--- src/rtl/thread_dispatch.sv ---
// Four-thread context-switch dispatcher: priority-selects a runnable thread,
// saves/restores per-thread PCs and presents the running thread's PC to fetch.
module thread_dispatch (
    input  logic        CLK,
    input  logic        RESETn,
    input  logic        sched_0q,
    input  logic        sched_1q,
    input  logic        sched_2q,
    input  logic        sched_3q,
    input  logic        LOCKED,
    input  logic        RPT_not_z,
    input  logic [19:0] pc_next,
    output logic [1:0]  thread_id,
    output logic [19:0] pc_fetch,
    output logic        run,
    output logic        switch_stb,
    output logic [7:0]  switch_cnt
);

    typedef enum logic [1:0] {
        ST_IDLE   = 2'b00,
        ST_RUN    = 2'b01,
        ST_SWITCH = 2'b10
    } state_t;

    state_t      r_state;
    state_t      w_next;
    logic [1:0]  r_tid;
    logic [1:0]  r_target;
    logic        r_prev_run;
    logic [19:0] r_pc_fetch;
    logic        r_run;
    logic        r_stb;
    logic [7:0]  r_cnt;
    logic [19:0] r_spc [4];

    logic [3:0]  w_req;
    logic        w_none;
    logic [1:0]  w_want;
    logic        w_frz;
    logic        w_load_tgt;
    logic        w_save;

    assign w_req  = {sched_3q, sched_2q, sched_1q, sched_0q};
    assign w_none = ~|w_req;
    assign w_frz  = LOCKED | RPT_not_z;

    always_comb begin
        w_want = 2'd0;
        if (w_req[0])      w_want = 2'd0;
        else if (w_req[1]) w_want = 2'd1;
        else if (w_req[2]) w_want = 2'd2;
        else if (w_req[3]) w_want = 2'd3;
    end

    always_comb begin
        w_next     = ST_IDLE;
        w_load_tgt = 1'b0;
        w_save     = 1'b0;
        case (r_state)
            ST_IDLE: begin
                if (!w_none) begin
                    w_next     = ST_SWITCH;
                    w_load_tgt = 1'b1;
                end
            end
            ST_RUN: begin
                if (w_none) begin
                    w_next = ST_IDLE;
                    w_save = 1'b1;
                end else if (w_want != r_tid) begin
                    w_next     = ST_SWITCH;
                    w_load_tgt = 1'b1;
                end else begin
                    w_next = ST_RUN;
                end
            end
            ST_SWITCH: begin
                w_next = ST_RUN;
                w_save = r_prev_run;
            end
            default: w_next = ST_IDLE;
        endcase
    end

    // Nonblocking spc write and read in the same edge gives read-before-write.
    always_ff @(posedge CLK or negedge RESETn) begin
        if (!RESETn) begin
            r_state    <= ST_IDLE;
            r_tid      <= 2'd0;
            r_target   <= 2'd0;
            r_prev_run <= 1'b0;
            r_pc_fetch <= 20'h00000;
            r_run      <= 1'b0;
            r_stb      <= 1'b0;
            r_cnt      <= 8'h00;
            r_spc[0]   <= 20'h00100;
            r_spc[1]   <= 20'h00140;
            r_spc[2]   <= 20'h00180;
            r_spc[3]   <= 20'h001C0;
        end else if (w_frz) begin
            r_stb <= 1'b0;
        end else begin
            r_state <= w_next;
            r_stb   <= (w_next == ST_SWITCH);
            r_run   <= (w_next == ST_RUN);
            if (w_load_tgt) begin
                r_target   <= w_want;
                r_prev_run <= (r_state == ST_RUN);
            end
            if (w_save)
                r_spc[r_tid] <= pc_next;
            if (r_state == ST_RUN)
                r_pc_fetch <= pc_next;
            if (r_state == ST_SWITCH) begin
                r_tid      <= r_target;
                r_pc_fetch <= r_spc[r_target];
                r_cnt      <= r_cnt + 8'd1;
            end
        end
    end

    assign thread_id  = r_tid;
    assign pc_fetch   = r_pc_fetch;
    assign run        = r_run;
    assign switch_stb = r_stb;
    assign switch_cnt = r_cnt;

endmodule

--- config.mk ---
export PLATFORM = ihp-sg13g2
export DESIGN_NAME = thread_dispatch
export DESIGN_NICKNAME = d
export VERILOG_FILES = /design/src/rtl/thread_dispatch.sv
export SDC_FILE = /design/constraint.sdc
export NUM_CORES = 1
export LEC_CHECK = 0
export ABC_AREA = 0
export BUFFER_PORTS_ARGS = -buffer_cell sg13g2_buf_4
export CAP_MARGIN = 30
export CORE_MARGIN = 22
export CORE_UTILIZATION = 40
export CTS_BUF_LIST = sg13g2_buf_4 sg13g2_buf_8
export DETAILED_ROUTE_END_ITERATION = 16
export PLACE_DENSITY = 0.73
export SETUP_SLACK_MARGIN = 0.15
export SYNTH_ARGS = -nofsm -noshare
export SYNTH_HDL_FRONTEND = slang
export SYNTH_SLANG_ARGS = --single-unit
--- constraint.sdc ---
create_clock -name CLK -period 1.2 [get_ports CLK]
set_clock_uncertainty 0.05 [all_clocks]
set_input_delay 0.24 -clock CLK [delete_from_list [all_inputs] [get_ports CLK]]
set_output_delay 0.24 -clock CLK [all_outputs]
set_load 0.02 [all_outputs]
==> parameters.txt, run 1 <==
Parameter                              Value

Setup path
  Largest fanout on the critical path ... 8
  Critical Setup Path Class ... reg -> reg
  Buffering stage count on the worst path with inverters included ... 3
  Ordered list of cells on the worst path ... buf_2 -> nor2b_2 -> nand3_1 -> buf_4 -> a21oi_2 -> nor2b_2 -> buf_8 -> mux2_1
  Critical Path Slowest Stage Cell ... sg13g2_nor2b_2
  Data arrival time of the worst path ... 1.39 ns
  Required arrival time at the worst endpoint ... 1.32 ns
  Type of origin of the critical path ... flop
  CP dominant cell by count ... sg13g2_nor2b_2
  Family of cells with the greatest summed delay on the critical path ... simple AND/OR/NAND/NOR gates
  Max stage delay on crit path ... 0.22 ns
  Sort of element at the end of the critical path ... flop

CTS
  CTS hold repair buffers ... 0
  Clock tree root buffer cell ... sg13g2_buf_8
  Insertion delay to the later sink of the worst-skew pair ... 0.30 ns
  H-tree levels ... 5
  Number of CTS-inserted buffers ... 49
  CTS clock-pin slew for the worst setup and hold paths ... 0.02 ns
  Number of clock sinks seen by CTS ... 116
  Clock Tree Buf Depth ... 3
  TritonCTS clock tree ... done

Logic synthesis
  Number of register bits inferred by synthesis ... 116
  Unique masters post-synth ... 30
  Post-synthesis cell count ... 391
  Post-synthesis instance area ... 9600 sq um
  Post-synthesis sequential area ratio ... 59.2%
  Synth top area share ... 59.2%
  Synth Area per Inst ... 24.6 sq um
  Synth Net Count ... 419
  Number of warnings issued by yosys ... 1
  Cell accounting for the most synthesized area ... sg13g2_dfrbpq_1
  Top post-synthesis cells by area ... sg13g2_dfrbpq_1 59%, sg13g2_mux2_1 16%, sg13g2_mux4_1 7.9%

Place
  Count of buffers inserted at the top-level ports ... 59
  Weighted congestion reported at the end of routability-driven placement ... 0.495
  Detailed placer's ending HPWL ... 12.6 mm
  DP Area ... 10900 sq um

Floorplan
  Row count ... 40
  Starting density of the core ... 41.1%
  Height of the chip ... 199 um
  Well Taps ... 0
  Core ar. ... 23400 sq um
  Die Span X ... 199 um
  Ports placed on the boundary ... 60
  Die Footprint ... 39600 sq um

GRT
  Maximum number of pins on one net before global-route repair ... 17
  Global-route wire length before repair ... 27.4 mm
  Number of antenna violations at the first check in global routing ... 0
  Total grt overflow ... 0
  Via count of the first global-routing pass ... 3926
  Overall routing resource usage ... 6.07%

Route
  Antenna violation net count after detailed routing ... 0
  Number of design rule violations left after detail routing ... 0
  First-pass iteration count of the detailed router ... 4
  Total detailed-routing wirelength ... 17.4 mm
  Via density ... 6.03
  Average wire length per cell after detail routing ... 30.0 um
  Routed vias ... 3494
  Number of DRC markers in iteration 0 ... 130

Timing
  RSZ-0062 raised after global routing ... true
  Setup slack of the critical path after layout ... -0.0650 ns
  Number of max-fanout violations in the final report ... 1
  Slew at the pin closest to its max-slew limit ... 0.240 ns
  Final-report setup violation count ... 55
  Total negative slack ... -1.35 ns
  Max-slew violations ... 0
  Part of the cycle the worst path needs ... 105%
  Final hold violation count ... 0
  Remaining max-slew budget at the tightest pin ... 90.4%
  Post-layout min period ... 1.26 ns
  F_max ... 0.791 GHz

Finish
  Ant. Diodes ... 0
  Filler cell count in the final layout ... 1187
  Final-stage net count ... 597
  Area growth from synthesis to final layout ... 33.7%
  Fraction of layout cells with a size suffix above 1 ... 35.4%
  Finished Cell Area ... 12800 sq um
  Final Util ... 54.9%

Pwr
  LEAKAGE ... 776 nW
  Post-layout total power ... 15.6 mW
  Worst vdd rail ir drop ... 7470 uV
  Power density over the cells ... 1220 nW/um^2

Run
  Max Cap Viol ... 0

Run status
  Failing checks ... fanout limit, setup timing
  Status ... finished, violations left

Worst hold path
  Classification of the worst-slack hold path ... in -> reg
[logic make-up after synthesis]
| logic type | share of synthesized area [%] |
|---|---|
| simple gates | 6.71 |
| mux | 24.0 |
| buf+inv | 4.01 |
| xor+xnor | 1.21 |
| compound gates | 4.89 |
| flops | 59.2 |
[power breakdown]
part           switching [mW]  internal [mW]
clock                    1.37           3.01
sequential              0.526           7.05
combinational            1.40           2.29
total                    3.30           12.3
[metrics by stage]
stage,worst slack (ns),std cells,hold WS [ns]
finish,-0.0650,579,0.0989
global route,-0.122,579,0.0768
CTS,-0.0505,571,0.0845
detailed placement,-0.217,498,0.228
global placement,-0.182,498,0.225
floorplan,-0.0247,391,0.249
[cell type report]
class | count | area [sq um] | area share (%)
Sequential cell | 116 | 5690 | 44.3
Multi-Input combinational cell | 234 | 3640 | 28.3
Timing Repair Buffer | 156 | 2220 | 17.3
Clock buffer | 49 | 1160 | 9.00
Inverter | 12 | 70.8 | 0.551
Clock inverter | 12 | 65.3 | 0.509
[path summary, 6_finish.rpt]
path	start	cells past startpoint	slack, ns	endpoint
setup reg to reg	r_state[0]	8	-0.06	r_spc[23]
min in group asynchronous	RESETn	1	0.11	pc_fetch[0]
setup / recovery	r_state[0]	8	-0.06	r_spc[23]
hold reg to reg	switch_cnt[7]	1	0.23	switch_cnt[7]
hold / removal	pc_next[14]	2	0.1	r_spc[34]
max in group asynchronous	RESETn	3	0.57	r_spc[70]
[routing by layer]
layer	vias up	global-route usage [%]	share of wire [%]	wire length [um]
Metal1	1876	-	-	-
Metal2	1586	15.2	55	9640
Metal3	32	9.66	44	7630
Metal4	0	0	0.73	127
Metal5	-	0	0	0
[registers in the layout, summed over array words and instances, names as in the netlist]
name	flops
switch_cnt	8
r_target	2
pc_fetch	20
r_spc	80
switch_stb	1
r_prev_run	1
r_state	2
thread_id	2
[cell usage in the layout, fill, tap and decap left out, drive strengths merged, types with 2 or more instances in the layout]
| master | Yosys | layout |
|---|---|---|
| dfrbpq | 116 | 116 |
| nor4 | 3 | 3 |
| mux4 | 20 | 20 |
| o21ai | 26 | 26 |
| nand3 | 6 | 6 |
| xor2 | 2 | 2 |
| inv | 12 | 24 |
| mux2 | 85 | 85 |
| nand2b | 3 | 3 |
| nand2 | 27 | 27 |
| a21oi | 23 | 23 |
| nor2 | 6 | 6 |
| buf | 29 | 205 |
| and4 | 2 | 2 |
| nor2b | 20 | 20 |
| xnor2 | 6 | 6 |
[worst reg2reg max path, stage by stage, from the launching register on]
cell             delay (ns)
sg13g2_dfrbpq_2        0.18
sg13g2_buf_2           0.08
sg13g2_nor2b_2         0.06
sg13g2_nand3_1         0.08
sg13g2_buf_4           0.10
sg13g2_a21oi_2         0.07
sg13g2_nor2b_2         0.22
sg13g2_buf_8           0.15
sg13g2_mux2_1          0.17
[Yosys cell counts]
cell type	number
sg13g2_dfrbpq_1	116
sg13g2_mux2_1	85
sg13g2_nand2_1	26
sg13g2_o21ai_1	26
sg13g2_a21oi_1	21
sg13g2_mux4_1	20
sg13g2_nor2b_1	18
sg13g2_buf_1	14
sg13g2_inv_1	12
sg13g2_buf_4	7
sg13g2_nand3_1	6
sg13g2_xnor2_1	6
sg13g2_buf_2	5
sg13g2_nor2_1	5
sg13g2_buf_8	3
sg13g2_a21oi_2	2
sg13g2_and4_1	2
sg13g2_nand2b_1	2
sg13g2_nor2b_2	2
sg13g2_nor4_1	2
sg13g2_xor2_1	2
sg13g2_a221oi_1	1
sg13g2_nand2_2	1
sg13g2_nand2b_2	1
sg13g2_nand3b_1	1
sg13g2_nor2_2	1
sg13g2_nor3_1	1
sg13g2_nor4_2	1
sg13g2_or3_1	1
sg13g2_or4_1	1
[repair_timing]
action                                  4_1_cts  5_1_grt
resized for setup                            75       12
setup buffers                                12        8
endpoints found under the setup margin      112      113
pin swaps                                    12        6
Note: power is estimated with default switching activity, not from simulation.
==> run 2: changes to the inputs <==
BUFFER_PORTS_ARGS = default   (was -buffer_cell sg13g2_buf_4)
DONT_BUFFER_PORTS = 1   (was default)
PLACE_DENSITY = 0.7   (was 0.73)
==> parameters.txt, run 2 (synthesis results as in run 1) <==
Parameter                              Value

Run status
  Status ... finished, violations left (unchanged)
  Failing checks ... fanout limit, setup timing (unchanged)

Setup path
  Ordered list of cells on the worst path ... buf_1 -> nor2b_2 -> nand3_1 -> a21oi_2 -> nor2b_2 -> buf_8 -> mux2_1 (was buf_2 -> nor2b_2 -> nand3_1 -> buf_4 -> a21oi_2 -> nor2b_2 -> buf_8 -> mux2_1)
  Critical Setup Path Class ... reg -> reg (unchanged)
  Worst setup slack for register-to-register paths ... -0.05 ns (was -0.06 ns)
  Critical Path Slowest Stage Cell ... sg13g2_nor2b_2 (unchanged)
  CP dominant cell by count ... sg13g2_nor2b_2 (unchanged)
  Max stage delay on crit path ... 0.21 ns (was 0.22 ns)
  Data arrival time of the worst path ... 1.37 ns (was 1.39 ns)
  Type of origin of the critical path ... flop (unchanged)
  Sort of element at the end of the critical path ... flop (unchanged)
  Cell depth of the worst flop-to-flop path ... 7 (was 8)
  Crit Reg-Reg Startpoint ... r_state[0] (unchanged)
  Worst r2r dst ... r_spc[23] (unchanged)
  Required arrival time at the worst endpoint ... 1.32 ns (about the same)
  Largest fanout on the critical path ... 8 (unchanged)

CTS
  Number of CTS-inserted buffers ... 49 (unchanged)
  H-tree levels ... 5 (unchanged)
  Clock Tree Buf Depth ... 3 (unchanged)
  TritonCTS clock tree ... done (unchanged)
  Clock tree root buffer cell ... sg13g2_buf_8 (unchanged)
  Number of clock sinks seen by CTS ... 116 (unchanged)
  Insertion delay to the later sink of the worst-skew pair ... 0.30 ns (about the same)
  CTS clock-pin slew for the worst setup and hold paths ... 0.02 ns (about the same)

Finish
  Fraction of layout cells with a size suffix above 1 ... 21.6% (was 35.4%)
  Register containing the most flip-flops in the final layout ... r_spc (unchanged)
  Max FFs per register ... 80 (unchanged)
  Ant. Diodes ... 0 (unchanged)
  Final-stage net count ... 530 (was 597)
  Most common library cell in the layout ignoring fill and taps ... sg13g2_dfrbpq_1 (unchanged)
  Filler cell count in the final layout ... 1238 (was 1187)
  Combined flip-flop and latch cell area ... 5690 sq um (unchanged)
  Post-route insts no fill ... 513 (was 579)
  Area growth from synthesis to final layout ... 22.1% (was 33.7%)
  Highest-count cells in the layout ignoring fill and taps ... 112 x sg13g2_dfrbpq_1, 85 x sg13g2_mux2_1, 73 x sg13g2_buf_8 (was 112 x sg13g2_dfrbpq_1, 85 x sg13g2_mux2_1, 76 x sg13g2_buf_8)
  Footprint of the multi-input gates ... 3550 sq um (was 3640 sq um)

Route
  Metal3 Wirelength ... 7.93 mm (was 7.63 mm)
  Metal4 layer wire length in the routed design ... 178 um (was 127 um)
  First-pass iteration count of the detailed router ... 4 (unchanged)
  Wire length on Metal2 ... 8.94 mm (was 9.64 mm)
  Number of design rule violations left after detail routing ... 0 (unchanged)
  Number of DRC markers in iteration 0 ... 131 (was 130)
  Antenna violation net count after detailed routing ... 0 (unchanged)
  Average wire length per cell after detail routing ... 33.2 um (was 30.0 um)
  Routed vias ... 3331 (was 3494)
  Total detailed-routing wirelength ... 17.0 mm (was 17.4 mm)
  Via density ... 6.49 (was 6.03)

GRT
  Overall routing resource usage ... 5.80% (was 6.07%)
  Maximum number of pins on one net before global-route repair ... 117 (was 17)
  Total grt overflow ... 0 (unchanged)
  Number of antenna violations at the first check in global routing ... 0 (unchanged)
  Via count of the first global-routing pass ... 3657 (was 3926)
  Global-route wire length before repair ... 25.8 mm (was 27.4 mm)

Floorplan
  Core ar. ... 23400 sq um (unchanged)
  Starting density of the core ... 41.1% (unchanged)
  Row count ... 40 (unchanged)
  Well Taps ... 0 (unchanged)
  Ports placed on the boundary ... 60 (unchanged)
  Height of the chip ... 199 um (unchanged)
  Die Footprint ... 39600 sq um (unchanged)
  Die Span X ... 199 um (unchanged)

Timing
  Setup slack of the critical path after layout ... -0.0473 ns (was -0.0650 ns)
  RSZ-0062 raised after global routing ... true (unchanged)
  Post-layout min period ... 1.25 ns (was 1.26 ns)
  F_max ... 0.802 GHz (was 0.791 GHz)
  Final hold violation count ... 0 (unchanged)
  Max-slew violations ... 0 (unchanged)
  Final-report setup violation count ... 66 (was 55)
  Part of the cycle the worst path needs ... 104% (was 105%)
  Remaining max-slew budget at the tightest pin ... 92.4% (was 90.4%)
  Number of max-fanout violations in the final report ... 1 (unchanged)
  Slew at the pin closest to its max-slew limit ... 0.190 ns (was 0.240 ns)

Pwr
  LEAKAGE ... 825 nW (was 776 nW)
  Worst vdd rail ir drop ... 5400 uV (was 7470 uV)
  Power density over the cells ... 1280 nW/um^2 (was 1220 nW/um^2)
  Post-layout total power ... 15.0 mW (was 15.6 mW)

Place
  Cell Count Post-Placement ... 420 (was 498)
  Weighted congestion reported at the end of routability-driven placement ... 0.492 (was 0.495)
  Detailed placer's ending HPWL ... 11.3 mm (was 12.6 mm)
  Count of buffers inserted at the top-level ports ... 0 (was 59)

Worst hold path
  Classification of the worst-slack hold path ... in -> async (was in -> reg)

Run
  Max Cap Viol ... 0 (unchanged)
[run 2: changes by cell type in the layout (fill, tap and decap cells not counted), sizes merged]
cell,change
dlygate4sd3,+11
buf,-78
inv,+1
[run 2: metal layers]
layer,GRT usage [%],vias to the layer above,share of wire [%]
Metal5,0,-,0
Metal4,0.0565,0,1.0
Metal3,9.88,34,47
Metal2,13.7,1550,52
Metal1,-,1747,-
[run 2: worst max-delay path by stage]
stage	startpoint	to	slack [ns]	cells after the start
final	r_state[0]	r_spc[23]	-0.05	7
after global routing	r_state[0]	r_spc[2]	-0.15	8
after CTS	r_state[1]	r_spc[23]	-0.05	6
after detailed placement	sched_3q	r_spc[37]	-0.18	6
after global placement	sched_3q	r_spc[38]	-0.17	6
after floorplan	sched_0q	r_spc[28]	-0.02	7
[run 2: metrics by stage]
stage	instance area (sq um)	hold slack [ns]	utilization (%)	setup TNS, ns	setup WS, ns
6_report	11700	0.0127	50.2	-1.54	-0.0473
5_1_grt	11700	0.000524	50.2	-9.52	-0.146
3_3_place_gp	9880	0.258	42.3	-8.08	-0.173
4_1_cts	11400	0.00673	48.7	-2.13	-0.0543
3_5_place_dp	9880	0.259	42.3	-9.73	-0.180
2_1_floorplan	9720	0.249	-	-0.492	-0.0247
[run 2: what timing repair did]
item                                    in CTS  in global routing
hold buffers                                 0                 11
hold endpoints to repair                     0                 17
resized for setup                           30                 18
pin swaps                                    6                  7
setup buffers                               15                  5
endpoints found under the setup margin     106                112
[run 2: final cells by class]
class                   instances  share of cell area, %
clock buffers                  49                   9.85
inverters                      12                  0.603
flip-flops and latches        116                   48.5
clock inverters                13                  0.603
repair buffers                 89                   10.2
multi-input cells             234                   30.3
[run 2: worst max-delay path: cells and delay by family (launching register included)]
| kind | cells | cell delay, ns |
|---|---|---|
| mux | 1 | 0.17 |
| flops | 1 | 0.18 |
| buf+inv | 2 | 0.21 |
| simple gates | 3 | 0.41 |
| compound gates | 1 | 0.10 |
[run 2: where the power goes]
group          total, mW  internal, mW  switching [mW]
sequential          7.74          7.06           0.688
combinational       2.82          1.79            1.03
clock               4.39          3.01            1.37
==> run 3: changes to the inputs <==
CTS_BUF_LIST = sg13g2_buf_16   (was sg13g2_buf_4 sg13g2_buf_8)
CTS_CLUSTER_DIAMETER = 200   (was default)
==> parameters.txt, run 3 (synthesis results as in run 1) <==
Parameter                              Value

Timing
  Part of the cycle the worst path needs ... 107% (was 104%)
  Post-layout min period ... 1.28 ns (was 1.25 ns)
  RSZ-0062 raised after global routing ... true (unchanged)
  Final-report setup violation count ... 81 (was 66)
  Slew at the pin closest to its max-slew limit ... 0.179 ns (was 0.190 ns)
  Max-slew violations ... 0 (unchanged)
  Final hold violation count ... 0 (unchanged)
  Remaining max-slew budget at the tightest pin ... 92.8% (was 92.4%)
  Tightest hold margin ... 0.0158 ns (was 0.0127 ns)
  F_max ... 0.782 GHz (was 0.802 GHz)
  Number of max-fanout violations in the final report ... 1 (unchanged)
  Setup slack of the critical path after layout ... -0.0782 ns (was -0.0473 ns)

Setup path
  Cell depth of the worst flop-to-flop path ... 9 (was 7)
  Required arrival time at the worst endpoint ... 1.31 ns (was 1.32 ns)
  Critical path origin ... r_state[0] (unchanged)
  CP endpoint ... r_spc[2] (was r_spc[23])
  Type of origin of the critical path ... flop (unchanged)
  Crit Reg-Reg Startpoint ... r_state[0] (unchanged)
  Worst setup slack for register-to-register paths ... -0.08 ns (was -0.05 ns)
  Critical Setup Path Class ... reg -> reg (unchanged)
  Data arrival time of the worst path ... 1.39 ns (was 1.37 ns)
  Sort of element at the end of the critical path ... flop (unchanged)
  Largest fanout on the critical path ... 6 (was 8)
  Worst r2r dst ... r_spc[2] (was r_spc[23])

Route
  Number of design rule violations left after detail routing ... 0 (unchanged)
  Average wire length per cell after detail routing ... 34.0 um (was 33.2 um)
  Routed vias ... 3369 (was 3331)
  Number of DRC markers in iteration 0 ... 153 (was 131)
  Total detailed-routing wirelength ... 17.1 mm (was 17.0 mm)
  Antenna violation net count after detailed routing ... 0 (unchanged)
  First-pass iteration count of the detailed router ... 4 (unchanged)
  Via density ... 6.67 (was 6.49)

Place
  Count of buffers inserted at the top-level ports ... 0 (unchanged)
  Cell Count Post-Placement ... 420 (unchanged)
  Pre-CTS setup slack ... -0.180 ns (unchanged)
  Detailed placer's ending HPWL ... 11.3 mm (unchanged)
  DP Area ... 9880 sq um (unchanged)
  Weighted congestion reported at the end of routability-driven placement ... 0.492 (unchanged)

Pwr
  Share of total power in sequential cells ... 41.8% (was 51.8%)
  LEAKAGE ... 797 nW (was 825 nW)
  Power density over the cells ... 1440 nW/um^2 (was 1280 nW/um^2)
  Proportion of power drawn by the clock network ... 42.1% (was 29.3%)
  Reported net switching power ... 3.69 mW (was 3.10 mW)
  Power share of the combinational group ... 16.1% (was 18.9%)
  Share of total power consumed by net switching ... 19.8% (was 20.7%)
  Worst vdd rail ir drop ... 7830 uV (was 5400 uV)
  Post-layout total power ... 18.6 mW (was 15.0 mW)
  Internal cell power ... 14.9 mW (was 11.9 mW)

Finish
  Ant. Diodes ... 0 (unchanged)
  Register containing the most flip-flops in the final layout ... r_spc (unchanged)
  Post-route insts no fill ... 505 (was 513)
  Final-stage net count ... 522 (was 530)
  Max FFs per register ... 80 (unchanged)
  Highest-count cells in the layout ignoring fill and taps ... 112 x sg13g2_dfrbpq_1, 85 x sg13g2_mux2_1, 51 x sg13g2_buf_16 (was 112 x sg13g2_dfrbpq_1, 85 x sg13g2_mux2_1, 73 x sg13g2_buf_8)
  Area growth from synthesis to final layout ... 34.4% (was 22.1%)
  Fraction of layout cells with a size suffix above 1 ... 26.3% (was 21.6%)
  Most common library cell in the layout ignoring fill and taps ... sg13g2_dfrbpq_1 (unchanged)
  Finished Cell Area ... 12900 sq um (was 11700 sq um)
  Filler cell count in the final layout ... 1104 (was 1238)

Run
  Max Cap Viol ... 0 (unchanged)

GRT
  Maximum number of pins on one net before global-route repair ... 117 (unchanged)
  Total grt overflow ... 0 (unchanged)
  Via count of the first global-routing pass ... 3678 (was 3657)
  Overall routing resource usage ... 5.85% (was 5.80%)
  Global-route wire length before repair ... 26.0 mm (was 25.8 mm)
  Number of antenna violations at the first check in global routing ... 0 (unchanged)

CTS
  Clock tree root buffer cell ... sg13g2_buf_16 (was sg13g2_buf_8)
  Number of CTS-inserted buffers ... 49 (unchanged)
  TritonCTS clock tree ... done (unchanged)
  Number of clock sinks seen by CTS ... 116 (unchanged)
  Clock Tree Buf Depth ... 3 (unchanged)
  CTS clock-pin slew for the worst setup and hold paths ... 0.02 ns (about the same)
  H-tree levels ... 5 (unchanged)
  Insertion delay to the later sink of the worst-skew pair ... 0.29 ns (was 0.30 ns)

Floorplan
  Core ar. ... 23400 sq um (unchanged)
  Starting density of the core ... 41.1% (unchanged)
  Ports placed on the boundary ... 60 (unchanged)
  Die Span X ... 199 um (unchanged)
  Well Taps ... 0 (unchanged)
  Die Footprint ... 39600 sq um (unchanged)
  Height of the chip ... 199 um (unchanged)
  Row count ... 40 (unchanged)

Run status
  Status ... finished, violations left (unchanged)
  Failing checks ... fanout limit, setup timing (unchanged)

Worst hold path
  Classification of the worst-slack hold path ... in -> async (unchanged)
[run 3: changes by cell type in the layout (fill, tap and decap cells not counted), sizes merged]
cell and delta:
dlygate4sd3 -7, buf -1
[run 3: final cells by class]
class | instances | area, sq um | share of cell area, %
Multi-Input combinational cell | 234 | 3650 | 28.3
Clock inverter | 13 | 70.8 | 0.548
Inverter | 12 | 70.8 | 0.548
Clock buffer | 49 | 2220 | 17.2
Timing Repair Buffer | 81 | 1200 | 9.32
Sequential cell | 116 | 5690 | 44.1
[run 3: power groups by stage]
stage	Clock [mW]	Sequential (mW)	Combinational, mW
3_3_place_gp	0	7.76	2.49
2_1_floorplan	0	7.63	2.06
4_1_cts	7.87	7.77	2.67
3_5_place_dp	0	7.79	2.54
6_report	7.83	7.77	3.00
5_1_grt	8.09	7.88	3.22
[run 3: critical path: stages (launching register included)]
cell             delay, ns
sg13g2_dfrbpq_2       0.18
sg13g2_buf_1          0.08
sg13g2_nor2b_2        0.06
sg13g2_nand3_1        0.15
sg13g2_a21oi_2        0.11
sg13g2_buf_1          0.08
sg13g2_buf_1          0.07
sg13g2_nand2_2        0.12
sg13g2_buf_8          0.13
sg13g2_mux2_1         0.14
[run 3: repair_timing]
item,4_1_cts,5_1_grt
hold buffers,0,4
resized for setup,25,57
pin swaps,7,5
endpoints found under the hold margin,0,6
setup buffers,13,6
setup endpoints to repair,106,112
[run 3: layer usage]
layer	up-vias	track usage [%]	wire length [um]
Metal5	-	0	3
Metal1	1724	-	-
Metal4	2	0.113	261
Metal2	1585	13.8	8920
Metal3	58	9.91	7960
[run 3: worst min path at each step]
stage,cells past startpoint,to,slack (ns),startpoint
4_1_cts,1,r_spc[52],0.02,pc_next[12]
5_1_grt,1,r_spc[45],0.001,pc_next[5]
2_1_floorplan,1,r_spc[26],0.25,r_spc[26]
6_report,0,pc_fetch[1],0.02,RESETn
3_5_place_dp,1,r_spc[43],0.26,r_spc[43]
3_3_place_gp,1,r_spc[59],0.26,r_spc[59]
[run 3: metrics by stage]
stage               TNS, ns  utilization (%)
floorplan            -0.492                -
global placement      -8.08             42.3
detailed placement    -9.73             42.3
CTS                   -1.50             53.1
global route          -9.09             55.2
finish                -3.45             55.2
